[src/rtl/viterbi_acs_sequencer_if.sv]
// ---------------------------------------------------------------------------
// viterbi_acs_sequencer_if
//   Bundles the data-path facing signals of the Viterbi ACS sequencer:
//   symbol FIFO handshake, ACS unit control, survivor-memory write port,
//   metric normalisation strobe and the traceback request/complete pair.
//
//   master : the sequencer (drives sym_ready, ACS/survivor/norm/traceback
//            controls; receives sym_valid, sym_last, acs_metric, tb_done)
//   slave  : the surrounding datapath / environment
//
//   Signals
//     sym_valid  / sym_last / sym_ready   symbol input handshake
//     acs_en / acs_idx / acs_metric       ACS unit control and returned metric
//     sv_we / sv_addr                     survivor memory write strobe and row
//     norm_en / norm_val                  metric normalisation strobe and amount
//     tb_start / tb_state / tb_len        traceback request
//     tb_done                             traceback completion
// ---------------------------------------------------------------------------
interface viterbi_acs_sequencer_if #(
   parameter int SW  = 4,
   parameter int MW  = 8,
   parameter int STW = 6
);
   logic           sym_valid;
   logic           sym_last;
   logic           sym_ready;
   logic           acs_en;
   logic [SW-1:0]  acs_idx;
   logic [MW-1:0]  acs_metric;
   logic           sv_we;
   logic [STW-1:0] sv_addr;
   logic           norm_en;
   logic [MW-1:0]  norm_val;
   logic           tb_start;
   logic [SW-1:0]  tb_state;
   logic [STW:0]   tb_len;
   logic           tb_done;

   modport master (
      input  sym_valid, sym_last, acs_metric, tb_done,
      output sym_ready, acs_en, acs_idx, sv_we, sv_addr,
             norm_en, norm_val, tb_start, tb_state, tb_len
   );

   modport slave (
      output sym_valid, sym_last, acs_metric, tb_done,
      input  sym_ready, acs_en, acs_idx, sv_we, sv_addr,
             norm_en, norm_val, tb_start, tb_state, tb_len
   );
endinterface

[src/rtl/viterbi_acs_sequencer.sv]
// ---------------------------------------------------------------------------
// viterbi_acs_sequencer
//   Steps the Viterbi add-compare-select datapath over every trellis state for
//   each received symbol, writes one survivor decision per state, tracks the
//   minimum path metric (and the state holding it) for normalisation, and at
//   the end of a frame hands the best end state to the traceback unit.
//
//   Ports
//     i_clk     rising-edge clock
//     i_rst     synchronous active-high reset
//     i_start   begin a frame (only honoured when idle)
//     i_abort   cancel the frame from any state
//     o_busy    high whenever the sequencer is not idle
//     o_done    one-cycle pulse: frame completed after traceback
//     o_error   one-cycle pulse: MAX_STEPS symbols without a final marker
//     bus       viterbi_acs_sequencer_if.master (symbol, ACS, survivor,
//               normalisation and traceback signals)
//
//   Per symbol: 1 accept cycle + NUM_STATES ACS cycles + 1 normalise cycle.
// ---------------------------------------------------------------------------
module viterbi_acs_sequencer #(
   parameter int NUM_STATES = 11,
   parameter int SW         = 4,
   parameter int MW         = 8,
   parameter int MAX_STEPS  = 64,
   parameter int STW        = $clog2(MAX_STEPS)
) (
   input  logic i_clk,
   input  logic i_rst,
   input  logic i_start,
   input  logic i_abort,
   output logic o_busy,
   output logic o_done,
   output logic o_error,
   viterbi_acs_sequencer_if.master bus
);

   localparam logic [SW-1:0] LAST_IDX   = SW'(NUM_STATES - 1);
   localparam logic [STW:0]  STEP_LIMIT = (STW + 1)'(MAX_STEPS - 1);

   typedef enum logic [2:0] {
      S_IDLE,
      S_WAIT_SYM,
      S_ACS,
      S_NORM,
      S_TB_REQ,
      S_TB_WAIT
   } state_t;

   state_t          r_state;
   logic [SW-1:0]   r_idx;
   logic [STW:0]    r_step;      // one bit wider than sv_addr so a full frame length fits
   logic [MW-1:0]   r_min;
   logic [SW-1:0]   r_argmin;
   logic            r_last;
   logic            r_done;
   logic            r_error;

   state_t          w_state_next;
   logic [SW-1:0]   w_idx_next;
   logic [STW:0]    w_step_next;
   logic [MW-1:0]   w_min_next;
   logic [SW-1:0]   w_argmin_next;
   logic            w_last_next;
   logic            w_done_next;
   logic            w_error_next;

   // ------------------------------------------------------------------
   // State and datapath registers
   // ------------------------------------------------------------------
   always_ff @(posedge i_clk) begin
      if (i_rst) begin
         r_state  <= S_IDLE;
         r_idx    <= '0;
         r_step   <= '0;
         r_min    <= '1;
         r_argmin <= '0;
         r_last   <= 1'b0;
         r_done   <= 1'b0;
         r_error  <= 1'b0;
      end else begin
         r_state  <= w_state_next;
         r_idx    <= w_idx_next;
         r_step   <= w_step_next;
         r_min    <= w_min_next;
         r_argmin <= w_argmin_next;
         r_last   <= w_last_next;
         r_done   <= w_done_next;
         r_error  <= w_error_next;
      end
   end

   // ------------------------------------------------------------------
   // Next-state and output decode
   // ------------------------------------------------------------------
   always_comb begin
      w_state_next  = r_state;
      w_idx_next    = r_idx;
      w_step_next   = r_step;
      w_min_next    = r_min;
      w_argmin_next = r_argmin;
      w_last_next   = r_last;
      w_done_next   = 1'b0;
      w_error_next  = 1'b0;

      bus.sym_ready = 1'b0;
      bus.acs_en    = 1'b0;
      bus.acs_idx   = '0;
      bus.sv_we     = 1'b0;
      bus.sv_addr   = '0;
      bus.norm_en   = 1'b0;
      bus.norm_val  = '0;
      bus.tb_start  = 1'b0;
      bus.tb_state  = '0;
      bus.tb_len    = '0;

      case (r_state)
         S_IDLE: begin
            if (i_start) begin
               w_state_next = S_WAIT_SYM;
               w_step_next  = '0;
            end
         end

         S_WAIT_SYM: begin
            // Ready is withdrawn during abort so the FIFO never sees a
            // handshake for a symbol the sequencer is going to drop.
            bus.sym_ready = !i_abort;
            if (bus.sym_valid) begin
               w_last_next  = bus.sym_last;
               w_idx_next   = '0;
               w_min_next   = '1;
               w_state_next = S_ACS;
            end
         end

         S_ACS: begin
            bus.acs_en  = 1'b1;
            bus.sv_we   = 1'b1;
            bus.acs_idx = r_idx;
            bus.sv_addr = r_step[STW-1:0];
            // Strict compare: on equal metrics the earlier (lower) index is kept.
            if (bus.acs_metric < r_min) begin
               w_min_next    = bus.acs_metric;
               w_argmin_next = r_idx;
            end
            if (r_idx == LAST_IDX) begin
               w_state_next = S_NORM;
            end else begin
               w_idx_next = r_idx + SW'(1);
            end
         end

         S_NORM: begin
            bus.norm_en  = 1'b1;
            bus.norm_val = r_min;
            w_step_next  = r_step + (STW + 1)'(1);
            if (r_last) begin
               w_state_next = S_TB_REQ;
            end else if (r_step == STEP_LIMIT) begin
               // Survivor memory is full and the frame has not ended.
               w_error_next = 1'b1;
               w_state_next = S_IDLE;
            end else begin
               w_state_next = S_WAIT_SYM;
            end
         end

         S_TB_REQ: begin
            // Suppressed under abort: a cancelled frame never starts traceback.
            bus.tb_start = !i_abort;
            bus.tb_state = r_argmin;
            bus.tb_len   = r_step;
            w_state_next = S_TB_WAIT;
         end

         S_TB_WAIT: begin
            if (bus.tb_done) begin
               w_done_next  = 1'b1;
               w_state_next = S_IDLE;
            end
         end

         default: begin
            w_state_next = S_IDLE;
         end
      endcase

      // Abort overrides every transition above and freezes the datapath.
      if (i_abort) begin
         w_state_next  = S_IDLE;
         w_idx_next    = r_idx;
         w_step_next   = r_step;
         w_min_next    = r_min;
         w_argmin_next = r_argmin;
         w_last_next   = r_last;
         w_done_next   = 1'b0;
         w_error_next  = 1'b0;
      end
   end

   assign o_busy  = (r_state != S_IDLE);
   assign o_done  = r_done;
   assign o_error = r_error;

endmodule

[src/flat_wrapper.sv]
// flat-port wrapper written by rule: the top's interface ports become plain ports
module viterbi_acs_sequencer_flat 
#(
   parameter int NUM_STATES = 11,
   parameter int SW         = 4,
   parameter int MW         = 8,
   parameter int MAX_STEPS  = 64,
   parameter int STW        = $clog2(MAX_STEPS)
)
  (i_clk, i_rst, i_start, i_abort, o_busy, o_done, o_error, bus_sym_valid, bus_sym_last, bus_acs_metric, bus_tb_done, bus_sym_ready, bus_acs_en, bus_acs_idx, bus_sv_we, bus_sv_addr, bus_norm_en, bus_norm_val, bus_tb_start, bus_tb_state, bus_tb_len);
  viterbi_acs_sequencer_if #(.SW(SW), .MW(MW), .STW(STW)) bus_i ();
  input  logic i_clk;
  input  logic i_rst;
  input  logic i_start;
  input  logic i_abort;
  output logic o_busy;
  output logic o_done;
  output logic o_error;
  input wire logic [$bits(bus_i.sym_valid)-1:0] bus_sym_valid;
  input wire logic [$bits(bus_i.sym_last)-1:0] bus_sym_last;
  input wire logic [$bits(bus_i.acs_metric)-1:0] bus_acs_metric;
  input wire logic [$bits(bus_i.tb_done)-1:0] bus_tb_done;
  output wire logic [$bits(bus_i.sym_ready)-1:0] bus_sym_ready;
  output wire logic [$bits(bus_i.acs_en)-1:0] bus_acs_en;
  output wire logic [$bits(bus_i.acs_idx)-1:0] bus_acs_idx;
  output wire logic [$bits(bus_i.sv_we)-1:0] bus_sv_we;
  output wire logic [$bits(bus_i.sv_addr)-1:0] bus_sv_addr;
  output wire logic [$bits(bus_i.norm_en)-1:0] bus_norm_en;
  output wire logic [$bits(bus_i.norm_val)-1:0] bus_norm_val;
  output wire logic [$bits(bus_i.tb_start)-1:0] bus_tb_start;
  output wire logic [$bits(bus_i.tb_state)-1:0] bus_tb_state;
  output wire logic [$bits(bus_i.tb_len)-1:0] bus_tb_len;
  assign bus_i.sym_valid = bus_sym_valid;
  assign bus_i.sym_last = bus_sym_last;
  assign bus_i.acs_metric = bus_acs_metric;
  assign bus_i.tb_done = bus_tb_done;
  assign bus_sym_ready = bus_i.sym_ready;
  assign bus_acs_en = bus_i.acs_en;
  assign bus_acs_idx = bus_i.acs_idx;
  assign bus_sv_we = bus_i.sv_we;
  assign bus_sv_addr = bus_i.sv_addr;
  assign bus_norm_en = bus_i.norm_en;
  assign bus_norm_val = bus_i.norm_val;
  assign bus_tb_start = bus_i.tb_start;
  assign bus_tb_state = bus_i.tb_state;
  assign bus_tb_len = bus_i.tb_len;
  viterbi_acs_sequencer #(.NUM_STATES(NUM_STATES), .SW(SW), .MW(MW), .MAX_STEPS(MAX_STEPS), .STW(STW)) u_core (.i_clk(i_clk), .i_rst(i_rst), .i_start(i_start), .i_abort(i_abort), .o_busy(o_busy), .o_done(o_done), .o_error(o_error), .bus(bus_i));
endmodule
[config.mk]
export PLATFORM = ihp-sg13g2
export DESIGN_NAME = viterbi_acs_sequencer_flat
export DESIGN_NICKNAME = d
export VERILOG_FILES = /design/src/rtl/viterbi_acs_sequencer_if.sv /design/src/rtl/viterbi_acs_sequencer.sv /design/src/flat_wrapper.sv
export SDC_FILE = /design/constraint.sdc
export NUM_CORES = 1
export LEC_CHECK = 0
export ABC_AREA = 1
export ABC_CLOCK_PERIOD_IN_PS = 1400
export BUFFER_PORTS_ARGS = -buffer_cell sg13g2_buf_2
export CORE_MARGIN = 30
export CORE_UTILIZATION = 30
export CTS_CLUSTER_SIZE = 5
export DETAILED_ROUTE_END_ITERATION = 12
export GPL_TIMING_DRIVEN = 0
export SLEW_MARGIN = 20
export SYNTH_ARGS = -nofsm -noshare
export SYNTH_HDL_FRONTEND = slang
export SYNTH_SLANG_ARGS = --single-unit
[constraint.sdc]
create_clock -name i_clk -period 1.4 [get_ports i_clk]
set_input_delay 0.14 -clock i_clk [delete_from_list [all_inputs] [get_ports i_clk]]
set_output_delay 0.14 -clock i_clk [all_outputs]
set_load 0.02 [all_outputs]
## After elaboration in Yosys (flattened, before gate mapping)

Cells that the tools add are included.

| word-level totals | value |
|---|---|
| flip-flop bits (word level) | 29 |
| bits in latches | 0 |
| bits in writable memories | 0 |
| memory bits (read-only) | 0 |
| bits of input ports | 15 |
| logic and storage cells | 67 |
| memories kept | 0 |

| operators by class | value |
|---|---|
| add/subtract/negate cells | 2 |
| multipliers | 0 |
| div/mod/pow operators | 0 |
| order comparisons | 1 |
| eq/ne operators | 13 |
| shift operators | 0 |
| multiplexer cells | 26 |
| bitwise logic cells | 3 |
| reductions and logical operators | 14 |

Operator list:

| kind | count |
|---|---|
| $mux W8 | 3 |
| $pmux W3 S6 | 1 |
| $mux W4 | 4 |
| $pmux W8 S2 | 1 |
| $mux W3 | 5 |
| $mux W7 | 2 |
| $pmux W7 S2 | 1 |
| $reduce_and A4 Y1 | 3 |
| $reduce_and A3 Y1 | 3 |
| $lt A8 B8 Y1 | 1 |
| $ne A2 B2 Y1 const B | 4 |
| $pmux W4 S2 | 1 |
| $add A7 B1 Y7 const B | 1 |
| $eq A7 B6 Y1 const B | 1 |
| $mux W1 | 7 |
| $eq A3 B2 Y1 const B | 2 |
| $eq A3 B3 Y1 const B | 2 |
| $mux W6 | 1 |
| $add A4 B1 Y4 const B | 1 |
| $eq A4 B4 Y1 const B | 1 |
| $ne A2 B1 Y1 const B | 2 |
| $reduce_bool A2 Y1 | 2 |
| $reduce_or A4 Y1 | 1 |
| $eq A3 B1 Y1 const B | 1 |
| 6 further kinds | 8 |

## Depth between registers and ports, before layout

Gate-level depths: netlist of the first run.

| depth | value |
|---|---|
| depth after elaboration | 4 |
| mapped depth | 16 |
| mapped depth without buffers | 15 |

## Worst setup path after synthesis of the first run

No wires, ideal clock.

| timing | value |
|---|---|
| path kind | reg-to-reg |
| from | register u_core.r_state[2] |
| to | register u_core.r_idx[3] |
| setup time | 124 ps |
| data arrival time | 1018 ps |
| setup slack | 257 ps |
| stages on the path, launching flop included | 12 |
| buffers on the path | 0 |
| cells stage by stage | dfrbpq_1 > inv_4 > nand2_2 > nor2_2 > nor2_1 > inv_2 > nand2_2 > a21oi_2 > inv_2 > nor4_2 > and2_1 > nor3_2 |

| on the way | value |
|---|---|
| longest elaborated chain between the ends | 3 |
| elaborated cells between the ends (all ways) | 7 |

Ends and longest elaborated chain:

| what | RTL line | source |
|---|---|---|
| from (decl) | viterbi_acs_sequencer.sv:50 | `state_t r_state;` |
| from (signal assigned) | viterbi_acs_sequencer.sv:82 | `r_state <= w_state_next;` |
| $eq A3 B2 Y1 / $eq A3 B1 Y1 (equally long branches) | viterbi_acs_sequencer.sv:117 | `case (r_state)` |
| $ne A2 B2 Y1 (no source line) / $reduce_bool A2 Y1 (equally long branches) | -- |  |
| $reduce_and A4 Y1 (no source line) | -- |  |
| to (signal assigned) | viterbi_acs_sequencer.sv:83 | `r_idx <= w_idx_next;` |
| to (decl) | viterbi_acs_sequencer.sv:51 | `logic [SW-1:0] r_idx;` |

Parallel ways exist; a longest one is shown, timed or not.
A chain may end at the register's enable or synchronous reset.

## Worst setup path in the final report of the first run

| timing | value |
|---|---|
| from | register u_core.r_min[1] |
| to | register u_core.r_min[4] |

| on the way | value |
|---|---|
| longest elaborated chain between the ends | 3 |

Ends and longest elaborated chain:

| what | RTL line | source |
|---|---|---|
| from (decl) | viterbi_acs_sequencer.sv:53 | `logic [MW-1:0] r_min;` |
| from (signal assigned) | viterbi_acs_sequencer.sv:85 | `r_min <= w_min_next;` |
| $lt A8 B8 Y1 | viterbi_acs_sequencer.sv:143 | `if (bus.acs_metric < r_min) begin` |
| $ne A2 B1 Y1 (no source line) | -- |  |
| $reduce_and A4 Y1 (no source line) | -- |  |

Every way passes these cells.

==> results of run 1 <==
-- placed cells by master (no fill, tap or decap) --
cell type	instances
a21o_1	1
a21oi_1	16
a21oi_2	1
a221oi_1	1
a22oi_1	5
and2_1	1
and3_1	3
buf_1	9
buf_2	53
buf_4	13
buf_8	2
dfrbpq_1	26
dfrbpq_2	3
inv_1	37
inv_2	7
inv_4	2
nand2_1	36
nand2_2	5
nand2b_1	1
nand3_1	20
nand3b_1	1
nor2_1	55
nor2_2	4
nor2b_1	8
nor3_1	8
nor3_2	1
nor4_1	2
nor4_2	1
o21ai_1	5
tiehi	29
xor2_1	1
-- metal layers --
metal,global-route usage [%],up-vias,part of all wire (%)
Metal5,0,-,0
Metal4,0,0,1.4
Metal3,6.67,24,45
Metal2,10.1,763,54
Metal1,-,995,-
-- registers in the layout, indices dropped and copies added (netlist names) --
register / flops
u_core.r_min: 8
u_core.r_step: 7
u_core.r_argmin: 4
u_core.r_idx: 4
u_core.r_state: 3
u_core.o_done: 1
u_core.o_error: 1
u_core.r_last: 1
-- worst max-delay path by stage --
| stage | start | end | cells past startpoint |
|---|---|---|---|
| 3_3_place_gp | u_core.r_state[2]$_SDFFE_PP0P_ | u_core.r_idx[3]$_SDFFE_PP0P_ | 11 |
| 2_1_floorplan | u_core.r_state[2]$_SDFFE_PP0P_ | u_core.r_idx[3]$_SDFFE_PP0P_ | 11 |
| 3_5_place_dp | u_core.r_state[2]$_SDFFE_PP0P_ | u_core.r_min[4]$_SDFFE_PP1P_ | 14 |
| 6_report | u_core.r_min[1]$_SDFFE_PP1P_ | u_core.r_min[4]$_SDFFE_PP1P_ | 16 |
| 4_1_cts | u_core.r_min[2]$_SDFFE_PP1P_ | u_core.r_min[4]$_SDFFE_PP1P_ | 16 |
| 5_1_grt | u_core.r_state[2]$_SDFFE_PP0P_ | bus_norm_val[6] | 8 |
-- critical path, delay by kind of cell (launching register included) --
kind / cells / cell delay (ns)
buf+inv: 2 / 0.18
flops: 1 / 0.21
simple gates: 14 / 0.75
-- stage by stage --
step / hold WS, ns / util, % / instance area [µm²] / setup TNS, ns / setup WS, ns
6_report: 0.0783 / 39.8 / 4210 / 0 / 0.148
2_1_floorplan: 0.236 / - / 3470 / 0 / 0.257
3_3_place_gp: 0.275 / 37.2 / 3940 / 0 / 0.175
3_5_place_dp: 0.277 / 37.7 / 3990 / -0.190 / -0.0549
4_1_cts: 0.0679 / 39.5 / 4180 / 0 / 0.00116
5_1_grt: 0.0485 / 39.8 / 4210 / 0 / 0.0292
-- power by group --
group	total, W	switching, W	internal, W
clock	0.000457	0.000216	0.000241
combinational	0.000157	0.0000967	0.0000602
sequential	0.00113	0.0000116	0.00112
total	0.00175	0.000325	0.00142
-- cell families after synthesis --
group           after synthesis
compound gates               29
simple gates                146
other cells                   1
flops                        29
xor+xnor                      1
buf+inv                      51
-- cells in the mapped netlist, drive strengths merged, types with 3 or more instances --
cell type   n  area [µm²]
o21ai       5        45.4
dfrbpq     29        1420
inv        43         254
buf         8        76.2
and3        3        38.1
nor4        3        43.5
a22oi       5        54.2
nor2       59         439
nor2b       8        72.6
nand2      41         316
a21oi      17         160
nor3        9        88.9
nand3      20         181
-- what timing repair did --
action,CTS,global route
endpoints found under the setup margin,29,29
pin swaps,0,2
setup buffers,0,3
gates resized for setup,10,8
-- final cells by class --
type                    instances  share of cell area (%)
multi-input cells             176                    36.0
flip-flops and latches         29                    33.9
repair buffers                 62                    14.0
inverters                      43                    6.12
tie cells                      29                    5.00
clock buffers                   9                    3.10
plain buffers                   6                    1.47
clock inverters                 3                   0.388
==> impl_results.md, run 1 <==
- Largest family of logic cells by synthesized area: simple AND/OR/NAND/NOR gates
- Gate count after technology mapping: 257
- Die Ht: 164 µm
- Max Clock Skew: 0.00386 ns
- Starting Density: 30.9%
- Io pins: 52
- Deepest clock path buffer count: 2
- WL Metal2: 4260 µm
- Drt pass-1 iters: 4
- Slew Limit Headroom: 89.0%
- CP required: 1.51 ns
- Max-cap violation count: 0
- DP HPWL: 6550 µm
- Num rows: 27
- Worst hold stages: 2
- Final wirelength: 7930 µm
- Critical path, cell by cell: nor2_1 -> nor2_1 -> nand2_1 -> nand2_1 -> nand2_1 -> nand2_1 -> nand2_1 -> nand2_1 -> nand2_2 -> nand2_2 -> nand2_2 -> buf_8 -> buf_4 -> nor2_1 -> nor2_1 -> nand2_1
- Register area share after synthesis: 43.5%
- Clk sink count: 29
- Largest net degree at the start of global routing: 9
- CTS Root Cell: buf_4
- Worst path slowest cell: dfrbpq_1
- Design Power: 0.00175 W
- Crit Path Max Fanout: 8
- Nets: 371
- Core area: 10600 µm²
- R2R setup slack: 0.15 ns
- Arr. time, crit path: 1.36 ns
- Outcome: complete, no violations
- Fill count: 718
- Metal4 wire len: 110 µm
- Drt first-iter violations: 95
- Worst Tran Pin Value: 0.276 ns
- Tap cells: 0
- Crit end category: register
- Reg2reg start: u_core.r_min[1]$_SDFFE_PP1P_
- Drt drc: 0
- Post-synth top flop: dfrbpq_1
- Placer congestion estimate: 0.514
- Global-route wire length before repair: 11900 µm
- Die ar.: 27000 µm²
- Synthesized-area fraction occupied by xor and xnor cells: 0.444%
- Mux cell area share after synthesis: 0%
- CTS clk-pin slew, worst paths: 0.04 ns
- WL Metal3: 3560 µm
- GRT Total Usage: 4.11%
- Dpl cells: 344
- Hold-fix buffers, CTS: 0
- Synth warnings: 1
- Slew Limit Fails: 0
- Peak supply drop: 4.46 mV
- Detailed-route wire length per cell: 22.2 µm
- Cell variety after synth: 29
- Antenna diodes: 0
- Hold Crit Class: in2reg
- Pleak: 409 nW
- Minimum clock period: 1.25 ns
- Vias per inst: 4.99
- PortBufs: 51
- Final hold violations: 0
- Cts bufs inserted: 9
- Final cell count without fillers: 357
- Period Utilization, post-route: 89.4%
- Share of cells above drive strength 1: 25.8%
- CP startpoint kind: register
- CTS tree: built
- Reg-to-reg endpoint: u_core.r_min[4]$_SDFFE_PP1P_
- WHS Endpoint: u_core.o_done$_SDFF_PP0_
- CP Class: reg2reg
- Die width: 164 µm
- Max Clk Rate: 799 MHz
- Simple-gate area share of the yosys netlist: 37.0%
- Antenna Nets Post-Route: 0
- Seq cells post-synth: 29
- Worst-Skew Late Latency: 0.23 ns
- GRT Residual Overflow: 0
- Final setup fails: 0
- Hold path startpoint: bus_tb_done
- Max-fanout violation count: 0
- Vias after detailed routing: 1782
- Vias in the first global route: 1857
- Critical path's largest stage delay: 0.21 ns
- Seq. cell area: 1430 µm²
- RSZ-0062 raised after global routing: no
- Post-synthesis compound-gate area fraction: 8.76%
- Multi-input gate area: 1520 µm²
- Syn_area_per_cell: 12.7 µm²
- Syn Std Cell Area: 3270 µm²
- Cell mode on critical path: nand2_1
- Area Growth Syn to Fin: 28.7%
- R2R depth: 16
- PD cells: 416 nW/µm²
- Clock H-tree levels: 3
- Initial antenna violation count: 0
Note: power is estimated with default switching activity, not from simulation.
==> run 2: changes to the inputs <==
--- a/config.mk
+++ b/config.mk
@@ -6,7 +6,7 @@
 export NUM_CORES = 1
 export LEC_CHECK = 0
 export ABC_AREA = 1
-export ABC_CLOCK_PERIOD_IN_PS = 1400
+export ABC_CLOCK_PERIOD_IN_PS = 1050
 export BUFFER_PORTS_ARGS = -buffer_cell sg13g2_buf_2
 export CORE_MARGIN = 30
 export CORE_UTILIZATION = 30
==> constraint.sdc (replaced) <==
create_clock -name i_clk -period 1.05 [get_ports i_clk]
set_input_delay 0.105 -clock i_clk [delete_from_list [all_inputs] [get_ports i_clk]]
set_output_delay 0.105 -clock i_clk [all_outputs]
set_load 0.02 [all_outputs]
==> impl_results.md, run 2 (same netlist as run 1, synthesis figures left out) <==
- Slew Limit Headroom: 89.8%
- Starting Density: 30.9%
- Detailed-route wire length per cell: 23.2 µm
- Core area: 10600 µm²
- Max FFs per register: 8
- Net Sw Power: 0.000500 W
- Vias after detailed routing: 2081
- Violated checks: setup timing
- Tap cells: 0
- WHS Endpoint: u_core.o_done$_SDFF_PP0_
- RSZ-0062 raised after global routing: yes
- Pleak: 359 nW
- Antenna Nets Post-Route: 0
- Peak supply drop: 9.33 mV
- R2R setup slack: -0.18 ns
- GRT Total Usage: 4.50%
- CP startpoint kind: register
- Sw frac: 19.8%
- Gate power share: 13.5%
- Crit end category: register
- Largest registers: u_core.r_min x8, u_core.r_step x7
- Final worst setup slack: -0.183 ns
- Placer congestion estimate: 0.519
- Sequential power share: 60.0%
- CP Class: reg2reg
- Crit Path Max Fanout: 6
- Max-cap violation count: 0
- Largest Register: u_core.r_min
- Vias in the first global route: 2008
- Hold path startpoint: bus_tb_done
- Deepest clock path buffer count: 2
- Fill count: 586
- Drt first-iter violations: 135
- Nets: 423
- Post-DP Area: 4010 µm²
- Commonest non-fill, non-tap cells in the layout: nor2_2, buf_1, buf_2, buf_8
- Worst-Skew Late Latency: 0.23 ns
- Reg-to-reg endpoint: u_core.r_step[6]$_SDFFE_PP0P_
- CP required: 1.15 ns
- Drt drc: 0
- Io pins: 52
- Vias per inst: 5.04
- CTS clk-pin slew, worst paths: 0.04 ns
- Pint: 0.00203 W
- Largest net degree at the start of global routing: 9
- Global-route wire length before repair: 13200 µm
- Cts bufs inserted: 9
- Drt pass-1 iters: 4
- Slew Limit Fails: 0
- Final wirelength: 9590 µm
- Num rows: 27
- Final hold violations: 0
- Design Area, Final: 5660 µm²
- Die ar.: 27000 µm²
- Fin Hold WS: 0.0394 ns
- GRT Residual Overflow: 0
- Area Growth Syn to Fin: 73.2%
- Arr. time, crit path: 1.34 ns
- CTS tree: built
- Clock Power Share: 26.5%
- Die width: 164 µm
- Max-fanout violation count: 0
- Hold Crit Class: in2reg
- Final setup fails: 56
- Share of cells above drive strength 1: 49.6%
- Finished Core Util: 53.5%
- Initial antenna violation count: 0
- Outcome: finished, violations left
- PortBufs: 51
- Worst Tran Pin Value: 0.256 ns
- R2R depth: 11
- Worst hold stages: 2
- PD cells: 446 nW/µm²
- DP HPWL: 6350 µm
- Max Clock Skew: 0.00873 ns
- CTS Root Cell: buf_4
- Minimum clock period: 1.23 ns
- Clk sink count: 29
- Period Utilization, post-route: 117%
- Max Clk Rate: 811 MHz
- Die Ht: 164 µm
- Clock H-tree levels: 3
- Reg2reg start: u_core.r_state[1]$_SDFFE_PP0P_
- Antenna diodes: 0
==> run 2: power groups by stage <==
stage | clock (W) | combinational, W | sequential [W]
after floorplan | 0 | 0.000143 | 0.00152
after global placement | 0 | 0.000198 | 0.00153
after detailed placement | 0 | 0.000204 | 0.00153
after CTS | 0.000682 | 0.000281 | 0.00151
after global routing | 0.000735 | 0.000373 | 0.00152
final | 0.000670 | 0.000341 | 0.00152
==> run 2: how the worst max path moves through the flow <==
| stage | slack (ns) | to | startpoint | depth (start not counted) |
|---|---|---|---|---|
| floorplan | -0.07 | u_core.r_idx[3]$_SDFFE_PP0P_ | u_core.r_state[2]$_SDFFE_PP0P_ | 11 |
| detailed placement | -0.37 | u_core.r_min[5]$_SDFFE_PP1P_ | u_core.r_state[1]$_SDFFE_PP0P_ | 12 |
| finish | -0.18 | u_core.r_step[6]$_SDFFE_PP0P_ | u_core.r_state[1]$_SDFFE_PP0P_ | 11 |
| CTS | -0.09 | bus_acs_idx[1] | u_core.r_state[2]$_SDFFE_PP0P_ | 9 |
| global route | -0.28 | u_core.r_step[6]$_SDFFE_PP0P_ | u_core.r_state[1]$_SDFFE_PP0P_ | 11 |
| global placement | -0.16 | u_core.r_min[3]$_SDFFE_PP1P_ | u_core.r_state[0]$_SDFFE_PP0P_ | 12 |
==> run 2: area by class of cell <==
type | instances | area [µm²] | share of cell area (%)
flip-flops and latches | 29 | 1440 | 25.4
repair buffers | 114 | 1550 | 27.4
tie cells | 29 | 210 | 3.72
multi-input cells | 176 | 1850 | 32.6
inverters | 43 | 298 | 5.25
clock buffers | 13 | 160 | 2.82
clock inverters | 3 | 16.3 | 0.288
plain buffers | 6 | 140 | 2.47
==> run 2: through the flow <==
| step | instances | TNS (ns) | power (W) | setup slack (ns) |
|---|---|---|---|---|
| global placement | 336 | -3.20 | 0.00172 | -0.156 |
| detailed placement | 344 | -9.41 | 0.00173 | -0.366 |
| floorplan | 285 | -0.239 | 0.00166 | -0.0698 |
| CTS | 391 | -2.82 | 0.00248 | -0.0901 |
| finish | 413 | -5.92 | 0.00253 | -0.183 |
| global route | 413 | -10.18 | 0.00263 | -0.284 |
==> run 2: worst max-delay path, stage by stage (launching register included) <==
cell      delay, ns
dfrbpq_2       0.21
buf_8          0.08
nor2_2         0.07
buf_2          0.10
nand2_2        0.08
nand2_2        0.04
nand3_1        0.10
buf_8          0.12
buf_2          0.08
a21o_1         0.13
nand2_2        0.04
a21oi_2        0.05
==> run 2: routing by layer <==
layer / track usage, % / wire length, µm / up-vias
Metal5: 0 / 0 / -
Metal4: 0 / 326 / 0
Metal3: 6.93 / 3820 / 45
Metal2: 11.6 / 5450 / 929
Metal1: - / - / 1107
==> run 2: repair_timing <==
| item | CTS | global route |
|---|---|---|
| hold buffers | 0 | 0 |
| setup buffers | 38 | 29 |
| endpoints found under the setup margin | 60 | 62 |
| gates resized for setup | 105 | 74 |
| cloned | 0 | 0 |
| pin swaps | 17 | 20 |
==> run 3: changes to the inputs <==
--- a/config.mk
+++ b/config.mk
@@ -5,7 +5,6 @@
 export SDC_FILE = /design/constraint.sdc
 export NUM_CORES = 1
 export LEC_CHECK = 0
-export ABC_AREA = 1
 export ABC_CLOCK_PERIOD_IN_PS = 1050
 export BUFFER_PORTS_ARGS = -buffer_cell sg13g2_buf_2
 export CORE_MARGIN = 30
==> impl_results.md, run 3 <==
- Outcome: finished, violations left
- Violated checks: setup timing
- Peak supply drop: 5.65 mV
- Net Sw Power: 0.000437 W
- Simple-gate area share of the yosys netlist: 35.7%
- Antenna diodes: 0
- Antenna Nets Post-Route: 0
- Leading cell type in the layout, fill and taps excluded: buf_8
- Vias in the first global route: 1980
- GRT Residual Overflow: 0
- Die width: 168 µm
- Design Area, Final: 5500 µm²
- Gate power share: 12.8%
- Crit Path Max Fanout: 8
- Max-fanout violation count: 0
- Hold Crit Class: in2reg
- Register area share after synthesis: 40.7%
- Detailed-route wire length per cell: 25.0 µm
- Metal4 wire len: 402 µm
- Post-synth top area share: 40.7%
- Cell variety after synth: 31
- CP required: 0.94 ns
- Setup slack after placement: -0.337 ns
- Max Clock Skew: 0.00511 ns
- CTS clk-pin slew, worst paths: 0.04 ns
- Drt first-iter violations: 92
- Max FFs per register: 8
- Largest Register: u_core.r_min
- Pint: 0.00195 W
- Die ar.: 28200 µm²
- CTS tree: built
- Arr. time, crit path: 1.13 ns
- Tap cells: 0
- Synthesized-area fraction occupied by xor and xnor cells: 0.415%
- Die Ht: 168 µm
- Cts bufs inserted: 9
- Final worst setup slack: -0.187 ns
- Vias per inst: 5.37
- Hold-fix buffers, CTS: 0
- WL Metal3: 4050 µm
- Final setup fails: 57
- Max-cap violation count: 0
- Initial antenna violation count: 0
- Nets: 393
- TNS Setup: -6.29 ns
- Drt drc: 0
- GRT Total Usage: 4.29%
- Gate count after technology mapping: 245
- Clock H-tree levels: 3
- CP Class: reg2out
- Commonest non-fill, non-tap cells in the layout: buf_8, buf_2, buf_1, tiehi, and2_1
- Max Clk Rate: 808 MHz
- Synth warnings: 1
- Share of cells above drive strength 1: 30.3%
- Area Growth Syn to Fin: 57.3%
- Starting Density: 30.7%
- Deepest clock path buffer count: 2
- Sw frac: 18.3%
- Clock Power Share: 25.3%
- Post-synth top cells: and2_1, dfrbpq_1, nor2_1
- Leading post-synthesis cells by cell area: dfrbpq_1, and2_1, mux2_1, nor2_1, nor2b_1
- Area leader, netlist: dfrbpq_1
- WL Metal2: 5040 µm
- Post-synthesis compound-gate area fraction: 12.3%
- Crit end category: output port
- Pleak: 416 nW
- RSZ-0062 raised after global routing: yes
- Final wirelength: 9490 µm
- Num rows: 28
- Mux cell area share after synthesis: 5.71%
- Core area: 11400 µm²
- Largest registers: u_core.r_min x8, u_core.r_step x7
- Sequential power share: 61.9%
- Seq cells post-synth: 29
- Post-synth top flop: dfrbpq_1
- Largest family of logic cells by synthesized area: simple AND/OR/NAND/NOR gates
- CP startpoint kind: register
- Syn_area_per_cell: 14.3 µm²
- Drt pass-1 iters: 4
- Post-DP Area: 4220 µm²
- CTS Root Cell: buf_4
- Vias after detailed routing: 2035
- Placer congestion estimate: 0.535
- Period Utilization, post-route: 118%
- Io pins: 52
- Clk sink count: 29
- DP HPWL: 6810 µm
- PortBufs: 49
- Global-route wire length before repair: 13300 µm
- Slew Limit Fails: 0
- PD cells: 435 nW/µm²
- Worst Tran Pin Value: 0.211 ns
- Slew Limit Headroom: 91.6%
- Largest net degree at the start of global routing: 9
- Minimum clock period: 1.24 ns
- Worst-Skew Late Latency: 0.23 ns
- Syn Std Cell Area: 3490 µm²
- Final hold violations: 0
run 3: cell types whose count changed in the layout (fill, tap and decap cells not counted), sizes merged, moves of 16 or more:
cell    change
inv        -33
buf        -16
and2       +28
nand2b     +16
nor2       -34
nand2      -24
nand3      -17
run 3: logic make-up (layout without fill, tap and decap cells):
family | Yosys count | in the layout
other | 1 | 29
DFF | 29 | 29
and+or+nand+nor | 137 | 137
muxes | 11 | 11
buffers and inverters | 24 | 130
AOI/OAI and AO/OA | 42 | 42
xor gates and xnor gates | 1 | 1
run 3: timing repair:
| item | CTS | global route |
|---|---|---|
| pin swaps | 19 | 16 |
| setup buffers | 21 | 16 |
| resized for setup | 70 | 32 |
| setup endpoints to repair | 61 | 60 |
run 3: layout make-up:
| cell class | count | area [µm²] |
|---|---|---|
| Sequential cell | 29 | 1430 |
| Clock buffer | 9 | 131 |
| Clock inverter | 3 | 16.3 |
| Inverter | 10 | 72.6 |
| Timing Repair Buffer | 97 | 1510 |
| Buffer | 11 | 167 |
| Multi-Input combinational cell | 191 | 1960 |
| Fill cell | 683 | 5880 |
| Tie cell | 29 | 210 |
run 3: path summary, 6_finish.rpt:
kind	start	to	slack, ns	depth (start not counted)
worst min register to register	u_core.r_step[6]$_SDFFE_PP0P_	u_core.r_step[6]$_SDFFE_PP0P_	0.32	2
worst min-delay path	bus_sym_last	u_core.r_last$_SDFFE_PP0P_	0.06	3
worst max-delay path	u_core.r_state[0]$_SDFFE_PP0P_	bus_sv_addr[1]	-0.19	8
worst max register to register	u_core.r_state[0]$_SDFFE_PP0P_	u_core.r_idx[3]$_SDFFE_PP0P_	-0.18	8
run 3: per-layer routing:
layer   GRT usage, %  share of wire, %  vias to the layer above
Metal1             -                 -                     1085
Metal3          7.22                43                       68
Metal5             0                 0                        -
Metal2          10.2                53                      882
Metal4        0.0631               4.2                        0
run 3: power by group through the flow:
| stage | logic, W | clock network (W) | registers, W |
|---|---|---|---|
| 3_5_place_dp | 0.000208 | 0 | 0.00149 |
| 6_report | 0.000306 | 0.000604 | 0.00148 |
| 3_3_place_gp | 0.000198 | 0 | 0.00149 |
| 5_1_grt | 0.000332 | 0.000673 | 0.00148 |
| 2_1_floorplan | 0.000140 | 0 | 0.00149 |
| 4_1_cts | 0.000263 | 0.000627 | 0.00148 |
run 3: metrics by stage:
stage	hold slack [ns]	util, %	std cells	power, W
floorplan	0.209	-	273	0.00163
global placement	0.280	36.4	322	0.00169
detailed placement	0.283	37.1	333	0.00170
CTS	0.0394	44.6	363	0.00237
global route	0.0484	48.3	379	0.00248
finish	0.0581	48.3	379	0.00239
run 3: worst max-delay path, stage by stage, from the launching register on:
cell and delay (ns):
dfrbpq_2 0.19, buf_8 0.08, buf_16 0.07, nand2b_2 0.11, nor2_2 0.08, buf_8 0.10, buf_16 0.07, and2_1 0.11
buf_8 0.09
